The PDK used here is IHP SG13G2 with a modified .lib file: the timing, capacitance and power values were changed, while the .lef, .gds and wire RC files are unchanged. All results below are for the modified .lib, and differ from what the original PDK gives.

<file path="src/rtl/data_memory_access_controller.sv">
// rtl/data_memory_access_controller.sv - MEM-stage data memory access sequencer with stall and timeout
//
// Purpose:
//   Turns MEM-stage load/store requests into a req/ready transaction on a
//   variable-latency data memory. The pipeline is held by StallM until the
//   access completes. A hung access is aborted after TIMEOUT_CYCLES and
//   raises a sticky bus error.
//
// Ports:
//   CLK, RST               clock (rising edge), asynchronous active-high reset
//   MemReadM, MemWriteM    load / store request from the MEM stage
//   ALUOutM, WriteDataM    access address and store data
//   mem_rdata, mem_ready   memory read data and completion strobe
//   mem_req, mem_we        registered request and write-enable to memory
//   mem_addr, mem_wdata    registered address and store data to memory
//   StallM                 pipeline freeze (combinational)
//   ReadDataM              registered load result for MEM/WB
//   BusErrM                sticky timeout flag

module data_memory_access_controller #(
  parameter int DATA_WIDTH     = 32,
  parameter int ADDR_WIDTH     = 32,
  parameter int TIMEOUT_CYCLES = 16,
  parameter int CNT_WIDTH      = 5
) (
  input  logic                  CLK,
  input  logic                  RST,
  input  logic                  MemReadM,
  input  logic                  MemWriteM,
  input  logic [ADDR_WIDTH-1:0] ALUOutM,
  input  logic [DATA_WIDTH-1:0] WriteDataM,
  input  logic [DATA_WIDTH-1:0] mem_rdata,
  input  logic                  mem_ready,
  output logic                  mem_req,
  output logic                  mem_we,
  output logic [ADDR_WIDTH-1:0] mem_addr,
  output logic [DATA_WIDTH-1:0] mem_wdata,
  output logic                  StallM,
  output logic [DATA_WIDTH-1:0] ReadDataM,
  output logic                  BusErrM
);

  typedef enum logic [1:0] {
    IDLE   = 2'd0,
    ACCESS = 2'd1,
    DONE   = 2'd2
  } state_t;

  state_t               state;
  logic [CNT_WIDTH-1:0] cnt;
  // Remembers that both read and write were requested; such an access is
  // performed as a store but must return zero as its load result.
  logic                 both_q;

  // DONE deliberately drops the stall so the pipeline advances exactly once.
  assign StallM = (state == ACCESS) || ((state == IDLE) && (MemReadM || MemWriteM));

  always_ff @(posedge CLK or posedge RST) begin
    if (RST) begin
      state     <= IDLE;
      mem_req   <= 1'b0;
      mem_we    <= 1'b0;
      mem_addr  <= '0;
      mem_wdata <= '0;
      ReadDataM <= '0;
      BusErrM   <= 1'b0;
      cnt       <= '0;
      both_q    <= 1'b0;
    end else begin
      case (state)
        IDLE: begin
          if (MemReadM || MemWriteM) begin
            mem_addr  <= ALUOutM;
            mem_wdata <= WriteDataM;
            mem_we    <= MemWriteM;
            both_q    <= MemReadM && MemWriteM;
            mem_req   <= 1'b1;
            cnt       <= '0;
            state     <= ACCESS;
          end
        end
        ACCESS: begin
          if (mem_ready) begin
            mem_req <= 1'b0;
            if (!mem_we) begin
              ReadDataM <= mem_rdata;
            end else if (both_q) begin
              ReadDataM <= '0;
            end
            state <= DONE;
          end else if (cnt == CNT_WIDTH'(TIMEOUT_CYCLES - 1)) begin
            mem_req   <= 1'b0;
            BusErrM   <= 1'b1;
            ReadDataM <= '0;
            state     <= DONE;
          end else begin
            // Abort fires at TIMEOUT_CYCLES-1, so this never wraps.
            cnt <= cnt + CNT_WIDTH'(1);
          end
        end
        DONE: begin
          state <= IDLE;
        end
        default: begin
          state   <= IDLE;
          mem_req <= 1'b0;
        end
      endcase
    end
  end

endmodule

</file>
<file path="config.mk">
export PLATFORM = ihp-sg13g2
export DESIGN_NAME = data_memory_access_controller
export DESIGN_NICKNAME = d
export VERILOG_FILES = /design/src/rtl/data_memory_access_controller.sv
export SDC_FILE = /design/constraint.sdc
export NUM_CORES = 1
export LEC_CHECK = 0
export ABC_AREA = 1
export BUFFER_PORTS_ARGS = -buffer_cell sg13g2_buf_4
export CORE_UTILIZATION = 45
export CTS_BUF_LIST = sg13g2_buf_8
export CTS_CLUSTER_SIZE = 6
export DETAILED_ROUTE_END_ITERATION = 16
export GPL_TIMING_DRIVEN = 0
export LIB_FILES = /design/modified/sg13g2_stdcell_typ_1p20V_25C.lib
export PLACE_DENSITY = 0.75
export RECOVER_POWER = 25
export SKIP_LAST_GASP = 1
export SLEW_MARGIN = 20
export SYNTH_ARGS = -nofsm -noshare
export SYNTH_HDL_FRONTEND = slang
export SYNTH_SLANG_ARGS = --single-unit
</file>
<file path="constraint.sdc">
create_clock -name CLK -period 2.51 [get_ports CLK]
set_clock_uncertainty 0.1 [all_clocks]
set_input_delay 0 -clock CLK [delete_from_list [all_inputs] [get_ports CLK]]
set_output_delay 0 -clock CLK [all_outputs]
set_load 0.1 [all_outputs]
</file>
<file path="ihp-sg13g2_excerpts/config.mk">
# Excerpt of ihp-sg13g2/config.mk
# The design's config.mk overrides what is set with ?=.
export DONT_USE_CELLS += \
sg13g2_lgcp_1 \
sg13g2_sighold \
sg13g2_slgcp_1 \
sg13g2_dfrbp_2
export IO_PLACER_V ?= Metal2
export IO_PLACER_H ?= Metal3
export CORE_MARGIN ?= 17.5
export PLACE_DENSITY ?= 0.65
export MIN_ROUTING_LAYER    ?= Metal2
export MAX_ROUTING_LAYER    ?= Metal5
</file>
<file path="ihp-sg13g2_excerpts/tech.lef">
# Excerpt of ihp-sg13g2/lef/sg13g2_tech.lef
LAYER Metal2
  TYPE ROUTING ;
  DIRECTION VERTICAL ;
  PITCH 0.48 ;
  WIDTH 0.20 ;
END Metal2
LAYER Metal3
  TYPE ROUTING ;
  DIRECTION HORIZONTAL ;
  PITCH 0.42 ;
  WIDTH 0.20 ;
END Metal3
LAYER Metal4
  TYPE ROUTING ;
  DIRECTION VERTICAL ;
  PITCH 0.48 ;
  WIDTH 0.20 ;
END Metal4
LAYER Metal5
  TYPE ROUTING ;
  DIRECTION HORIZONTAL ;
  PITCH 0.42 ;
  WIDTH 0.20 ;
END Metal5
# Excerpt of ihp-sg13g2/lef/sg13g2_stdcell.lef
SITE CoreSite
  CLASS CORE ;
  SIZE 0.48 BY 3.78 ;
END CoreSite
</file>
<file path="ihp-sg13g2_excerpts/setRC.tcl">
# Excerpt of ihp-sg13g2/setRC.tcl
# Resistance in kohm and capacitance in pF, per um of wire. Final timing uses extracted values instead.
set_layer_rc -layer Metal2 -resistance 2.53519E-03 -capacitance 1.69121E-04
set_layer_rc -layer Metal3 -resistance 1.54329E-03 -capacitance 1.82832E-04
set_layer_rc -layer Metal4 -resistance 6.31424E-04 -capacitance 1.66454E-04
set_layer_rc -layer Metal5 -resistance 6.84051E-04 -capacitance 8.57431E-05
set_wire_rc -signal -resistance 2.07259E-03 -capacitance 1.73072E-04
set_wire_rc -clock -resistance 2.48603E-03 -capacitance 1.44812E-04
</file>
<file path="ihp-sg13g2_excerpts/modified/cells.lib">
/* modified .lib: these are not the original PDK's values */
/* Excerpt of the modified library that the flow read. It holds, for a selection of cell families,
   the type with the most instances after synthesis (run 1). It also covers part of the worst setup
   path after layout (run 1). Some of that path's arcs have their delay table, with only the index
   points near the path's slews and loads. Further tables are examples, with their first few index
   points only. Everything else is left out. */
/* /design/modified/sg13g2_stdcell_typ_1p20V_25C.lib (modified) */
library (sg13g2_stdcell_typ_1p20V_25C) {
  delay_model : table_lookup;
  capacitive_load_unit (1,pf);
  leakage_power_unit : "1pW";
  time_unit : "1ns";
  voltage_unit : "1V";
  nom_voltage : 1.2;
  power_lut_template (POWER_7x7ds1) {
    variable_1 : input_transition_time;
    variable_2 : total_output_net_capacitance;
  }
  lu_table_template (TIMING_DELAY_7x7ds1) {
    variable_1 : input_net_transition;
    variable_2 : total_output_net_capacitance;
  }
  power_lut_template (passive_POWER_7x1ds1) {
    variable_1 : input_transition_time;
  }
  cell (sg13g2_a21oi_1) {
    area : 9.072;
    cell_leakage_power : 154.544;
    pin (Y) {
      direction : "output";
      function : "!((A1*A2)+B1)";
      timing () {
        related_pin : "A1";
        timing_sense : negative_unate;
        timing_type : combinational;
        cell_rise (TIMING_DELAY_7x7ds1) {
          index_1 ("0.0186, 0.0966, 0.174");
          index_2 ("0.001, 0.0234, 0.039");
          values ( \
            "0.0445647, 0.169768, 0.255299", \
            "0.0690154, 0.200604, 0.286538", \
            "0.0823998, 0.226529, 0.313557" \
          );
        }
      }
    }
    pin (A1) {
      direction : "input";
      capacitance : 0.00310434;
    }
    pin (A2) {
      direction : "input";
      capacitance : 0.00314097;
    }
    pin (B1) {
      direction : "input";
      capacitance : 0.00296464;
    }
  }
  cell (sg13g2_and3_1) {
    area : 12.7008;
    cell_leakage_power : 131.996;
    pin (X) {
      direction : "output";
      function : "(A*B*C)";
      timing () {
        related_pin : "A";
        timing_sense : positive_unate;
        timing_type : combinational;
        cell_rise (TIMING_DELAY_7x7ds1) {
          index_1 ("0.0186, 0.0966, 0.174");
          index_2 ("0.001, 0.0234");
          values ( \
            "0.0665263, 0.122476", \
            "0.090058, 0.146385", \
            "0.107188, 0.164651" \
          );
        }
      }
    }
    pin (A) {
      direction : "input";
      capacitance : 0.00251036;
    }
    pin (B) {
      direction : "input";
      capacitance : 0.00248927;
    }
    pin (C) {
      direction : "input";
      capacitance : 0.00249726;
    }
  }
  cell (sg13g2_buf_1) {
    area : 7.2576;
    cell_leakage_power : 119.142;
    pin (X) {
      direction : "output";
      function : "A";
    }
    pin (A) {
      direction : "input";
      capacitance : 0.00226339;
    }
  }
  cell (sg13g2_buf_2) {
    area : 9.072;
    pin (X) {
      direction : "output";
      function : "A";
      timing () {
        related_pin : "A";
        timing_sense : positive_unate;
        timing_type : combinational;
        cell_rise (TIMING_DELAY_7x7ds1) {
          index_1 ("0.0966, 0.174");
          index_2 ("0.001, 0.0468, 0.078");
          values ( \
            "0.0654559, 0.115306, 0.145908", \
            "0.0824131, 0.1333, 0.163949" \
          );
        }
      }
    }
    pin (A) {
      direction : "input";
      capacitance : 0.00261926;
    }
  }
  cell (sg13g2_dfrbpq_1) {
    area : 48.9888;
    cell_leakage_power : 704.512;
    pin (Q) {
      direction : "output";
      function : "IQ";
      timing () {
        related_pin : "CLK";
        timing_sense : non_unate;
        timing_type : rising_edge;
        cell_fall (TIMING_DELAY_7x7ds1) {
          index_1 ("0.0186, 0.0966, 0.174");
          index_2 ("0.001, 0.0234, 0.039");
          values ( \
            "0.169714, 0.23003, 0.268104", \
            "0.211083, 0.271538, 0.309763", \
            "0.238895, 0.299318, 0.337501" \
          );
        }
      }
    }
    pin (CLK) {
      direction : "input";
      capacitance : 0.00249271;
      internal_power () {
        rise_power (passive_POWER_7x1ds1) {
          index_1 ("0.0186, 0.0966, 0.174");
          values ( \
            "0.0107154, 0.0103407, 0.0103663" \
          );
        }
      }
    }
    pin (D) {
      direction : "input";
      capacitance : 0.00127766;
    }
    pin (RESET_B) {
      direction : "input";
      capacitance : 0.00457799;
    }
    ff (IQ,IQN) {
      clear : "RESET_B'";
      clocked_on : "CLK";
      next_state : "D";
    }
  }
  cell (sg13g2_inv_1) {
    area : 5.4432;
    cell_leakage_power : 54.1828;
    pin (Y) {
      direction : "output";
      function : "!(A)";
      timing () {
        related_pin : "A";
        timing_sense : negative_unate;
        timing_type : combinational;
        cell_rise (TIMING_DELAY_7x7ds1) {
          index_1 ("0.0186, 0.0966");
          index_2 ("0.001, 0.0234, 0.039");
          values ( \
            "0.0236494, 0.0976314, 0.147358", \
            "0.0458084, 0.146486, 0.198193" \
          );
        }
      }
    }
    pin (A) {
      direction : "input";
      capacitance : 0.00215059;
    }
  }
  cell (sg13g2_mux2_1) {
    area : 18.144;
    cell_leakage_power : 197.071;
    pin (X) {
      direction : "output";
      function : "(!S*A0)+(S*A1)";
      timing () {
        related_pin : "A0";
        timing_sense : positive_unate;
        timing_type : combinational;
        cell_rise (TIMING_DELAY_7x7ds1) {
          index_1 ("0.0186, 0.0966");
          index_2 ("0.001, 0.0234");
          values ( \
            "0.0590995, 0.111927", \
            "0.0856657, 0.138743" \
          );
        }
      }
      internal_power () {
        related_pin : "S";
        rise_power (POWER_7x7ds1) {
          index_1 ("0.0186, 0.0966");
          index_2 ("0.001, 0.0234");
          values ( \
            "0.0146136, 0.0152264", \
            "0.0144665, 0.0150482" \
          );
        }
      }
    }
    pin (A0) {
      direction : "input";
      capacitance : 0.00222444;
    }
    pin (A1) {
      direction : "input";
      capacitance : 0.00230769;
    }
    pin (S) {
      direction : "input";
      capacitance : 0.00404025;
    }
  }
  cell (sg13g2_nand2_1) {
    area : 7.2576;
    cell_leakage_power : 116.181;
    pin (Y) {
      direction : "output";
      function : "!(A*B)";
    }
    pin (A) {
      direction : "input";
      capacitance : 0.0024819;
    }
    pin (B) {
      direction : "input";
      capacitance : 0.00256118;
    }
  }
  cell (sg13g2_nand2b_2) {
    area : 14.5152;
    pin (Y) {
      direction : "output";
      function : "!(!A_N*B)";
      timing () {
        related_pin : "A_N";
        timing_sense : positive_unate;
        timing_type : combinational;
        cell_fall (TIMING_DELAY_7x7ds1) {
          index_1 ("0.0186, 0.0966");
          index_2 ("0.001, 0.0468, 0.078");
          values ( \
            "0.0842136, 0.188233, 0.254974", \
            "0.122387, 0.226631, 0.293458" \
          );
        }
      }
    }
    pin (A_N) {
      direction : "input";
      capacitance : 0.00189172;
    }
    pin (B) {
      direction : "input";
      capacitance : 0.00482947;
    }
  }
  cell (sg13g2_nor2b_1) {
    area : 9.072;
    cell_leakage_power : 143.284;
    pin (Y) {
      direction : "output";
      function : "!(A+!B_N)";
      internal_power () {
        related_pin : "B_N";
        rise_power (POWER_7x7ds1) {
          index_1 ("0.0186, 0.0966");
          index_2 ("0.001, 0.0234, 0.039");
          values ( \
            "0.00737827, 0.00766111, 0.00764091", \
            "0.00720979, 0.00757183, 0.00773025" \
          );
        }
      }
    }
    pin (A) {
      direction : "input";
      capacitance : 0.00286501;
    }
    pin (B_N) {
      direction : "input";
      capacitance : 0.00222061;
    }
  }
  cell (sg13g2_nor4_1) {
    area : 10.8864;
    pin (Y) {
      direction : "output";
      function : "!(A+B+C+D)";
      timing () {
        related_pin : "D";
        timing_sense : negative_unate;
        timing_type : combinational;
        cell_fall (TIMING_DELAY_7x7ds1) {
          index_1 ("0.0966, 0.174, 0.3294");
          index_2 ("0.001, 0.0234");
          values ( \
            "0.0404028, 0.0975911", \
            "0.0511487, 0.125431", \
            "0.064525, 0.167203" \
          );
        }
      }
    }
    pin (A) {
      direction : "input";
      capacitance : 0.00292701;
    }
    pin (B) {
      direction : "input";
      capacitance : 0.00294294;
    }
    pin (C) {
      direction : "input";
      capacitance : 0.00291288;
    }
    pin (D) {
      direction : "input";
      capacitance : 0.00277594;
    }
  }
  cell (sg13g2_o21ai_1) {
    area : 9.072;
    cell_leakage_power : 187.427;
    pin (Y) {
      direction : "output";
      function : "!((A1+A2)*B1)";
      timing () {
        related_pin : "A1";
        timing_sense : negative_unate;
        timing_type : combinational;
        cell_rise (TIMING_DELAY_7x7ds1) {
          index_1 ("0.0186, 0.0966");
          index_2 ("0.001, 0.0234, 0.039");
          values ( \
            "0.051468, 0.172193, 0.254858", \
            "0.0734182, 0.197145, 0.280027" \
          );
        }
      }
    }
    pin (A1) {
      direction : "input";
      capacitance : 0.00340527;
    }
    pin (A2) {
      direction : "input";
      capacitance : 0.00337401;
    }
    pin (B1) {
      direction : "input";
      capacitance : 0.00324173;
    }
  }
}
</file>
# results with the modified .lib
* Use of the excerpt's cells after synthesis (run 1)
Cells by type:
- dfrbpq_1 | number 107, area of all instances 5241.8 sq um
- mux2_1 | number 64, area of all instances 1161.2 sq um
- inv_1 | number 39, area of all instances 212.3 sq um
- nor2b_1 | number 36, area of all instances 326.6 sq um
- nor4_1 | number 32, area of all instances 348.4 sq um
- buf_1 | number 14, area of all instances 101.6 sq um
- buf_2 | number 6, area of all instances 54.4 sq um
- o21ai_1 | number 6, area of all instances 54.4 sq um
- nand2_1 | number 4, area of all instances 29.0 sq um
- a21oi_1 | number 3, area of all instances 27.2 sq um
- nand2b_2 | number 1, area of all instances 14.5 sq um
- and3_1 | number 1, area of all instances 12.7 sq um
- types not in the excerpt (14) | number 90, area of all instances 1086.8 sq um
- all cells | number 403, area of all instances 8671.0 sq um

* Slew, load and delay along the final worst setup path (run 1)
With extracted wires. A load is pins plus wire; the timer also models wire resistance, so a delay can differ from the table's value at that load.
Start of the path: kind reg-to-reg, clock arrival at the launching flip-flop 0.1467 ns
Arc by arc:
- dfrbpq_1 | timing arc CLK to Q, edge in and out rise to fall, input wire delay 0.0000 ns, slew at the input 0.0206 ns, fanout 2, output load 0.0091 pF, arc delay 0.1925 ns
- nand2b_2 | timing arc A_N to Y, edge in and out fall to fall, input wire delay 0.0001 ns, slew at the input 0.0403 ns, fanout 1, output load 0.0102 pF, arc delay 0.1156 ns
- buf_8 | timing arc A to X, edge in and out fall to fall, input wire delay 0.0001 ns, slew at the input 0.0507 ns, fanout 3, output load 0.0127 pF, arc delay 0.0577 ns
- buf_1 | timing arc A to X, edge in and out fall to fall, input wire delay 0.0000 ns, slew at the input 0.0150 ns, fanout 8, output load 0.0445 pF, arc delay 0.1068 ns
- nor2_2 | timing arc B to Y, edge in and out fall to rise, input wire delay 0.0009 ns, slew at the input 0.0995 ns, fanout 4, output load 0.0172 pF, arc delay 0.0880 ns
- nor2b_2 | timing arc B_N to Y, edge in and out rise to rise, input wire delay 0.0001 ns, slew at the input 0.0761 ns, fanout 2, output load 0.0156 pF, arc delay 0.1184 ns
- buf_8 | timing arc A to X, edge in and out rise to rise, input wire delay 0.0001 ns, slew at the input 0.0639 ns, fanout 3, output load 0.0163 pF, arc delay 0.0587 ns
- buf_1 | timing arc A to X, edge in and out rise to rise, input wire delay 0.0000 ns, slew at the input 0.0165 ns, fanout 8, output load 0.0492 pF, arc delay 0.1300 ns
- buf_2 | timing arc A to X, edge in and out rise to rise, input wire delay 0.0007 ns, slew at the input 0.1435 ns, fanout 3, output load 0.0142 pF, arc delay 0.0902 ns
- buf_1 | timing arc A to X, edge in and out rise to rise, input wire delay 0.0002 ns, slew at the input 0.0306 ns, fanout 8, output load 0.0360 pF, arc delay 0.1089 ns
- nor4_1 | timing arc D to Y, edge in and out rise to fall, input wire delay 0.0002 ns, slew at the input 0.1065 ns, fanout 1, output load 0.0074 pF, arc delay 0.0587 ns
- nor2_2 | timing arc B to Y, edge in and out fall to rise, input wire delay 0.0001 ns, slew at the input 0.0466 ns, fanout 1, output load 0.0044 pF, arc delay 0.0392 ns
End of the path: arrival 1.3139 ns, required time 2.4291 ns, path slack 1.1152 ns

# results with the modified .lib
==> out/metrics.csv, run 1 <==
stage,metric,value,unit
synth,Syn Area/Cell,21.5,sq um
power_and_ir_drop,combinational share of power,58.1,%
synth,mapped cell area,8670,sq um
power_and_ir_drop,Final Total Pwr,0.0116,W
critical_path,CP Data Required Time,2.43,ns
synth,Post-Syn Nets,504,
floorplan,Initial Util,46.1,%
clocking,CTS Sinks,107,
cells_and_area,share of layout cells above drive strength 1,35.6,%
sta,Max Freq,717,MHz
floorplan,io pins,201,
synth,Simple-Gate Fraction of Synth Area,18.9,%
power_and_ir_drop,power share of the clock group,10.2,%
power_and_ir_drop,Lkg Pwr,485,nW
sta,Final Hold Fails,0,
route,Routed Antenna Nets,0,
critical_path,critical path class,reg -> reg,
sta,worst-margin pin slew,0.319,ns
global_routing,global-route wire length before repair,33800,um
placement,PortBufs,200,
floorplan,Tap Count,0,
power_and_ir_drop,Pint,0.00711,W
clocking,TritonCTS clock tree,done,
clocking,CTS buffer count,17,
clocking,htree depth,4,
sta,min cycle time layout,1.39,ns
clocking,Worst-Skew Late Latency,0.15,ns
sta,Slew Limit Fails,0,
cells_and_area,Nets,859,
critical_path,CP max stage delay,0.19,ns
sta,setup_tns,0,ns
run_status,status,"finished, violations left",
synth,Compound-Gate Fraction of Synth Area,1.09,%
critical_path,WP data arrival,1.31,ns
critical_path,crit path max fanout,8,
route,Residual DRC,0,
sta,Final period util,55.6,%
synth,Unique masters post-synth,26,
power_and_ir_drop,sequential fraction of design power,31.7,%
cells_and_area,Post-Layout Cell Count,761,
power_and_ir_drop,worst vdd ir,9790,uV
power_and_ir_drop,sw frac,38.7,%
route,Wirelength per Cell,28.6,um
floorplan,Core Box Area,18800,sq um
critical_path,slowest CP cell,dfrbpq_1,
route,via count,4116,
placement,Post-DP HPWL,16000,um
global_routing,gr ovfl total,0,
synth,largest family of logic cells by synthesized area,simple AND/OR/NAND/NOR gates,
clocking,Post-CTS Setup Inserts,0,
route,DRT iter0 DRCs,199,
floorplan,Site Rows,36,
clocking,Max Buffers Root-to-Sink,2,
sta,max-fanout violation count,1,
global_routing,vias in the first global route,4612,
cells_and_area,Layout Area Growth over Synthesis,57.4,%
clocking,clk root buf,buf_8,
critical_path,Crit path max-delay family,buffers and inverters,
power_and_ir_drop,switching power of the nets,0.00449,W
floorplan,Die ar.,30200,sq um
sta,Slew headroom,87.3,%
global_routing,initial antenna violation count,0,
global_routing,largest net degree at the start of global routing,17,
synth,Gate Count Post-Synth,403,
clocking,post-cts sizing count,0,
placement,Placer Congestion,0.548,
synth,Synthesis Warnings,1,
clocking,"Reg clk slew, reported paths",0.02,ns
worst_hold_path,worst min-delay path class,in -> reg,
synth,Yosys reg bits,107,
critical_path,crit end category,flip-flop,
sta,tightest hold margin,0.00897,ns
critical_path,Bufs and invs on worst path,6,
global_routing,Global Route Usage Sum,9.87,%
floorplan,Die H,174,um
floorplan,Die X,174,um
sta,RSZ-0062 raised after global routing,false,
critical_path,reg2reg setup slack,1.12,ns
synth,proportion of synthesized area in mux cells,13.4,%
critical_path,CP Cell Sequence,nand2b_2 > buf_8 > buf_1 > nor2_2 > nor2b_2 > buf_8 > buf_1 > buf_2 > buf_1 > nor4_1 > nor2_2,
route,TritonRoute pass-1 iters,4,
sta,Final setup viols,0,
route,final wirelength,21700,um
job,max-cap viol count,0,
route,Via density,5.41,
clocking,CTS Hold Buffers Added,94,
cells_and_area,Diodes inserted,0,
critical_path,most frequent CP cell,buf_1,
run_status,failing checks,max-fanout violations,
placement,placed cells,645,
synth,register area share after synthesis,60.5,%
synth,Main synth FF type,dfrbpq_1,
critical_path,Setup crit start kind,flip-flop,
synth,synthesized-area fraction occupied by xor and xnor cells,0,%
power_and_ir_drop,PD cells,851,nW/um^2
## placed cells by master, fill, tap and decap left out, drive strengths merged, types with 2 or more instances in the layout
| cell type | instances |
|---|---|
| nand3 | 3 |
| a21oi | 3 |
| nor2b | 67 |
| dlygate4sd3 | 94 |
| nand2 | 5 |
| mux2 | 64 |
| inv | 47 |
| nor4 | 33 |
| dfrbpq | 107 |
| nor2 | 40 |
| nor3 | 2 |
| o21ai | 6 |
| buf | 284 |
## registers in the layout, indices dropped and copies added, names as in the netlist
register / count
BusErrM: 1
both_q: 1
mem_addr: 32
cnt: 5
mem_wdata: 32
mem_req: 1
ReadDataM: 32
state: 2
mem_we: 1
## Yosys cell counts (2+ instances only)
cell / number / area share, %
dfrbpq_1: 107 / 60
mux2_1: 64 / 13
inv_1: 39 / 2.4
nor2b_1: 36 / 3.8
nor2_2: 32 / 4.0
nor4_1: 32 / 4.0
nor2b_2: 31 / 4.5
buf_1: 14 / 1.2
nor2_1: 8 / 0.67
buf_2: 6 / 0.63
buf_8: 6 / 1.6
o21ai_1: 6 / 0.63
nand2_1: 4 / 0.33
a21oi_1: 3 / 0.31
nand3_1: 3 / 0.31
inv_2: 2 / 0.17
## layout make-up
cell class,count,area [sq um]
multi-input cells,228,2890
clock inverters,5,27.2
plain buffers,26,298
flip-flops and latches,107,5240
inverters,42,238
clock buffers,17,401
fillers,757,5170
repair buffers,336,4550
## stage by stage
| step | instance area (sq um) | util [%] | worst slack, ns |
|---|---|---|---|
| 3_3_place_gp | 11600 | 61.5 | -0.586 |
| 6_report | 13600 | 72.5 | 1.12 |
| 4_1_cts | 13800 | 73.6 | 1.10 |
| 5_1_grt | 13600 | 72.5 | 0.984 |
| 3_5_place_dp | 11900 | 63.1 | 1.12 |
| 2_1_floorplan | 8670 | - | 0.245 |
## worst register-to-register path, delay by kind of cell, from the launching register on
kind	cells	stage delay (ns)
and+or+nand+nor	5	0.43
buffers and inverters	6	0.56
DFF	1	0.19
## power groups by stage
stage	Sequential (W)	Clock, W	Combinational, W
floorplan	0.00633	0	0.00213
global placement	0.00369	0	0.00667
detailed placement	0.00369	0	0.00683
CTS	0.00369	0.00121	0.00699
global route	0.00375	0.00126	0.00698
finish	0.00367	0.00119	0.00674
## path summary, 6_finish.rpt
check	start	endpoint	depth (start not counted)
worst min-delay path	mem_rdata[30]	ReadDataM[30]$_DFFE_PP0P_	4
worst max register to register	state[1]$_DFFE_PP0P_	ReadDataM[12]$_DFFE_PP0P_	11
min in group asynchronous	RST	mem_wdata[5]$_DFFE_PP0P_	3
max in group asynchronous	RST	ReadDataM[24]$_DFFE_PP0P_	5
worst max-delay path	state[1]$_DFFE_PP0P_	ReadDataM[12]$_DFFE_PP0P_	11
worst min register to register	cnt[4]$_DFFE_PP0P_	cnt[4]$_DFFE_PP0P_	1
## layer usage
metal	GRT usage, %	part of all wire [%]	wire [um]	vias to the layer above
Metal3	13.8	39	8510	50
Metal2	27.3	60	13000	1939
Metal5	0	0.028	6	-
Metal4	0	1.1	250	2
Metal1	-	-	-	2125
## cell families after synthesis
group,count (synthesis)
AO/OA/AOI/OAI,10
buffers and inverters,68
flip-flops,107
multiplexers,64
AND/OR/NAND/NOR,154
Note: power is estimated with default switching activity, not from simulation.
==> run 2, diff against run 1 <==
PLACE_DENSITY = 0.78   (was 0.75)
clock period = 1.25 ns   (was 2.51 ns; I/O delays follow)
# results with the modified .lib
==> run 2 against run 1 <==
  * The run still ends with max-fanout violations unresolved
  * Maximum frequency rose by 16%
  * Combinational power grew 110%
  * Count of clock-buffer cells in the layout did not move
  * Clock power is 100% higher
  * Sequential cell count did not move
  * First-iteration DRC count grew 0.50%
  * Critical endpoint is now ReadDataM[15]$_DFFE_PP0P_
  * Largest power group unchanged
  * Highest routed layer is now Metal4
==> out/metrics.csv, run 2 (synthesized netlist as in run 1, its figures left out) <==
stage,metric,value,unit
cells_and_area,Layout Area Growth over Synthesis,61.2,%
route,TritonRoute pass-1 iters,4,
cells_and_area,biggest regs,"ReadDataM x32, mem_addr x32, mem_wdata x32",
sta,Final setup viols,0,
power_and_ir_drop,worst vdd ir,15900,uV
placement,placed cells,647,
power_and_ir_drop,PD cells,1720,nW/um^2
clocking,CTS Sinks,107,
placement,Post-DP HPWL,16300,um
critical_path,R2R Path End,ReadDataM[15]$_DFFE_PP0P_,
global_routing,global-route wire length before repair,34500,um
critical_path,critical path class,reg -> reg,
cells_and_area,"most common cell after layout, fill and taps aside",buf_4,
critical_path,CP max stage delay,0.19,ns
sta,Max Freq,828,MHz
route,Residual DRC,0,
worst_hold_path,Worst Hold End,ReadDataM[31]$_DFFE_PP0P_,
cells_and_area,share of layout cells above drive strength 1,41.1,%
floorplan,io pins,201,
cells_and_area,Fillers,705,
clocking,Worst-Skew Late Latency,0.15,ns
route,Routed Antenna Nets,0,
critical_path,R2R cell count,11,
run_status,failing checks,max-fanout violations,
cells_and_area,footprint of the multi-input gates,2940,sq um
placement,pre-CTS WS,-0.126,ns
floorplan,Die ar.,30200,sq um
worst_hold_path,min-delay src,mem_rdata[31],
clocking,htree depth,4,
cells_and_area,most frequent cells in the layout,"buf_4 (200), dfrbpq_1 (107), dlygate4sd3_1 (95)",
clocking,clk root buf,buf_8,
critical_path,R2R Path Start,state[1]$_DFFE_PP0P_,
floorplan,Die X,174,um
route,Wirelength per Cell,29.4,um
sta,Final Hold Fails,0,
sta,Final period util,96.6,%
floorplan,Initial Util,46.1,%
critical_path,slowest CP cell,dfrbpq_1,
critical_path,crit end category,flip-flop,
route,via count,4145,
sta,RSZ-0062 raised after global routing,true,
sta,Slew Limit Fails,0,
critical_path,crit path max fanout,8,
sta,worst-margin pin slew,0.295,ns
sta,max-fanout violation count,1,
worst_hold_path,hold depth,4,
power_and_ir_drop,Lkg Pwr,479,nW
route,DRT iter0 DRCs,200,
floorplan,Site Rows,36,
route,final wirelength,22500,um
placement,Placer Congestion,0.556,
job,max-cap viol count,0,
route,Via density,5.41,
global_routing,Global Route Usage Sum,10.2,%
sta,min cycle time layout,1.21,ns
global_routing,initial antenna violation count,0,
run_status,status,"finished, violations left",
critical_path,CP Cell Sequence,nand2b_2 > buf_8 > buf_2 > nor2_2 > nor2b_2 > buf_8 > buf_4 > buf_2 > buf_2 > nor4_1 > nor2_2,
cells_and_area,Nets,864,
worst_hold_path,worst min-delay path class,in -> reg,
critical_path,most frequent CP cell,buf_2,
clocking,"Reg clk slew, reported paths",0.02,ns
sta,Setup WS post-layout,0.0425,ns
sta,Slew headroom,88.2,%
global_routing,largest net degree at the start of global routing,17,
placement,PortBufs,200,
global_routing,vias in the first global route,4511,
clocking,CTS buffer count,17,
critical_path,Setup crit start kind,flip-flop,
cells_and_area,Layout Utilization,74.3,%
floorplan,Core Box Area,18800,sq um
critical_path,reg2reg setup slack,0.04,ns
cells_and_area,register area,5240,sq um
critical_path,CP Data Required Time,1.17,ns
clocking,TritonCTS clock tree,done,
global_routing,gr ovfl total,0,
cells_and_area,Post-Layout Cell Count,766,
floorplan,Die H,174,um
cells_and_area,Diodes inserted,0,
sta,setup_tns,0,ns
critical_path,WP data arrival,1.13,ns
clocking,Max Buffers Root-to-Sink,2,
floorplan,Tap Count,0,
==> run 2: changes by cell type in the layout (fill, tap and decap cells not counted), sizes merged <==
cell         change
dlygate4sd3      +1
buf              +4
==> run 2: worst max-delay path: cells and delay by family, from the launching register on <==
kind | cells | cell delay (ns)
DFF | 1 | 0.19
and+or+nand+nor | 5 | 0.39
buffers and inverters | 6 | 0.38
==> run 2: worst max path at each step <==
stage / start / to / slack, ns / cells after the start
6_report: state[1]$_DFFE_PP0P_ / ReadDataM[15]$_DFFE_PP0P_ / 0.04 / 11
5_1_grt: state[0]$_DFFE_PP0P_ / StallM / -0.03 / 9
4_1_cts: state[1]$_DFFE_PP0P_ / ReadDataM[23]$_DFFE_PP0P_ / 0.005 / 11
3_5_place_dp: state[1]$_DFFE_PP0P_ / ReadDataM[15]$_DFFE_PP0P_ / -0.13 / 11
3_3_place_gp: RST / mem_addr[0]$_DFFE_PP0P_ / 0.16 / 2
2_1_floorplan: mem_we$_DFFE_PP0P_ / ReadDataM[0]$_DFFE_PP0P_ / 0.02 / 6
==> run 2: area by class of cell <==
class / count / area share, %
Clock inverter: 5 / 0.195
Clock buffer: 17 / 2.87
Inverter: 42 / 1.70
Buffer: 26 / 2.13
Timing Repair Buffer: 341 / 34.6
Multi-Input combinational cell: 228 / 21.0
Sequential cell: 107 / 37.5
==> run 2: timing repair <==
item | in CTS | in global routing
gates resized for setup | 8 | 11
setup buffers | 1 | 1
hold buffers | 95 | 0
pin swaps | 1 | 1
setup endpoints to repair | 31 | 53
endpoints found under the hold margin | 96 | 0
==> run 2: power breakdown <==
group	internal (W)	switching, W
Combinational	0.00649	0.00773
Sequential	0.00682	0.000607
Clock	0.00161	0.000795
==> run 2: through the flow <==
stage | area (sq um) | hold slack, ns | power (W)
3_5_place_dp | 11900 | 0.0539 | 0.0211
5_1_grt | 14000 | 0.00938 | 0.0248
6_report | 14000 | 0.00984 | 0.0240
4_1_cts | 13900 | 0.000318 | 0.0240
3_3_place_gp | 11600 | 0.0439 | 0.0207
2_1_floorplan | 8680 | -0.00675 | 0.0169
==> run 2: per-layer routing <==
metal	global-route usage, %	share of wire, %	routed length, um	up-vias
Metal5	0	0	0	-
Metal3	13.5	38	8460	63
Metal2	29.2	60	13600	1944
Metal4	0.0597	2.2	491	0
Metal1	-	-	-	2138
==> run 3, diff against run 2 <==
PLACE_DENSITY = 0.75   (was 0.78)
clock period = 1.3 ns   (was 1.25 ns; I/O delays follow)
# results with the modified .lib
==> run 3 against run 2 <==
  * The run still ends with max-fanout violations unresolved
  * Hold slack better by 0.0035 ns
  * Count of clock-buffer cells in the layout unchanged
  * Cell count unchanged
  * Sequential share of layout area hardly changed
  * Combinational power is 4% lower
  * Via count is 0.41% higher
  * Maximum frequency is 1.0% lower
  * Setup slack improved by 0.038 ns
  * Sequential cell count did not move
  * Critical path depth unchanged
  * Largest cell class unchanged
  * Largest power group unchanged
  * Highest routed layer unchanged
==> out/metrics.csv, run 3 (synthesized netlist as in run 1, its figures left out) <==
stage,metric,value,unit
run_status,status,"finished, violations left",
run_status,failing checks,max-fanout violations,
global_routing,vias in the first global route,4578,
floorplan,Die H,174,um
placement,PortBufs,200,
power_and_ir_drop,Lkg Pwr,476,nW
cells_and_area,Final Cell Area,14000,sq um
cells_and_area,most frequent cells in the layout,"buf_4 (199), dfrbpq_1 (107), dlygate4sd3_1 (96)",
worst_hold_path,hold depth,4,
clocking,"Reg clk slew, reported paths",0.02,ns
route,Metal2 WL,13100,um
sta,Slew headroom,88.2,%
route,Routed Antenna Nets,0,
clocking,Worst-Skew Late Latency,0.15,ns
critical_path,R2R Path Start,state[1]$_DFFE_PP0P_,
placement,placed cells,646,
sta,Final setup viols,0,
critical_path,R2R Path End,ReadDataM[28]$_DFFE_PP0P_,
route,DRT iter0 DRCs,242,
sta,Slew Limit Fails,0,
critical_path,R2R cell count,11,
cells_and_area,biggest regs,"ReadDataM x32, mem_addr x32, mem_wdata x32",
floorplan,Core Box Area,18800,sq um
global_routing,gr ovfl total,0,
sta,max-fanout violation count,1,
clocking,Max Buffers Root-to-Sink,2,
global_routing,Global Route Usage Sum,9.93,%
route,Residual DRC,0,
global_routing,initial antenna violation count,0,
clocking,TritonCTS clock tree,done,
sta,min cycle time layout,1.22,ns
route,Via density,5.43,
placement,Post-DP HPWL,16200,um
placement,Placed Area,11900,sq um
sta,RSZ-0062 raised after global routing,false,
critical_path,crit path max fanout,8,
critical_path,critical path class,reg -> reg,
sta,worst-margin pin slew,0.296,ns
clocking,CTS buffer count,17,
power_and_ir_drop,PD cells,1650,nW/um^2
cells_and_area,share of layout cells above drive strength 1,40.7,%
floorplan,Initial Util,46.1,%
critical_path,Setup crit start kind,flip-flop,
job,max-cap viol count,0,
critical_path,crit end category,flip-flop,
cells_and_area,Nets,864,
sta,Final period util,93.8,%
power_and_ir_drop,worst vdd ir,12200,uV
clocking,htree depth,4,
critical_path,reg2reg setup slack,0.08,ns
floorplan,Tap Count,0,
clocking,clk root buf,buf_8,
worst_hold_path,min-delay src,mem_rdata[28],
cells_and_area,Layout Area Growth over Synthesis,61.1,%
worst_hold_path,Worst Hold End,ReadDataM[28]$_DFFE_PP0P_,
route,Wirelength per Cell,29.1,um
route,TritonRoute pass-1 iters,4,
route,via count,4162,
floorplan,Die X,174,um
worst_hold_path,worst min-delay path class,in -> reg,
cells_and_area,Diodes inserted,0,
cells_and_area,"most common cell after layout, fill and taps aside",buf_4,
route,WL Metal3,8680,um
cells_and_area,Post-Layout Cell Count,766,
route,DR top layer,Metal4,
route,final wirelength,22300,um
floorplan,io pins,201,
critical_path,CP Data Required Time,1.22,ns
global_routing,global-route wire length before repair,33800,um
sta,Max Freq,820,MHz
clocking,CTS Sinks,107,
cells_and_area,Fillers,718,
floorplan,Site Rows,36,
route,Metal4 WL,546,um
sta,Final Hold Fails,0,
global_routing,largest net degree at the start of global routing,17,
floorplan,Die ar.,30200,sq um
placement,Placer Congestion,0.581,
critical_path,WP data arrival,1.14,ns
## run 3: power breakdown
group | internal [W] | total [W] | switching [W]
Clock | 0.00155 | 0.00230 | 0.000748
Sequential | 0.00656 | 0.00713 | 0.000573
Combinational | 0.00622 | 0.0136 | 0.00741
## run 3: critical path: stages, from the launching register on
cell,delay [ns]
dfrbpq_1,0.19
nand2b_2,0.10
buf_8,0.05
buf_2,0.08
nor2_2,0.04
nor2b_2,0.07
nor3_2,0.09
buf_8,0.07
buf_8,0.05
buf_1,0.15
nor2b_2,0.05
nor2_2,0.04
## run 3: repair_timing
item | CTS | global route
setup buffers | 1 | 1
hold buffers | 95 | 1
gates resized for setup | 5 | 10
endpoints found under the hold margin | 96 | 1
setup endpoints to repair | 28 | 37
pin swaps | 1 | 1
gates cloned | 0 | 0
## run 3: worst max-delay path by stage
stage          depth (start not counted)                 start  slack [ns]                         to
2_1_floorplan                          6    mem_we$_DFFE_PP0P_        0.07   ReadDataM[0]$_DFFE_PP0P_
3_3_place_gp                           2                   RST        0.20    mem_addr[5]$_DFFE_PP0P_
3_5_place_dp                          11  state[1]$_DFFE_PP0P_       -0.09  ReadDataM[18]$_DFFE_PP0P_
4_1_cts                               11  state[1]$_DFFE_PP0P_       0.003  ReadDataM[18]$_DFFE_PP0P_
5_1_grt                               11  state[1]$_DFFE_PP0P_      0.0001  ReadDataM[28]$_DFFE_PP0P_
6_report                              11  state[1]$_DFFE_PP0P_        0.08  ReadDataM[28]$_DFFE_PP0P_
## run 3: layout make-up
class	instances	area (sq um)	area share (%)
sequential	107	5240	37.5
timing repair buffer	341	4830	34.6
multi-input combinational	228	2940	21.0
clock buffer	17	401	2.87
buffer	26	298	2.13
inverter	42	238	1.70
clock inverter	5	27.2	0.195
## run 3: stage by stage
step                      util (%)  setup slack, ns  total power (W)  TNS (ns)  hold WS [ns]
final                         74.3           0.0802           0.0231         0        0.0133
after global routing          74.3         0.000131           0.0238         0       0.00349
after CTS                     74.0          0.00323           0.0230         0       0.00176
after floorplan                  -           0.0706           0.0163         0      -0.00675
after global placement        61.6            0.195           0.0199         0        0.0541
after detailed placement      63.2          -0.0852           0.0203     -1.95        0.0499
## run 3: per-layer routing
metal	GRT usage, %	up-vias
Metal5	0	-
Metal4	0.105	0
Metal3	13.8	90
Metal2	27.5	1936
Metal1	-	2136
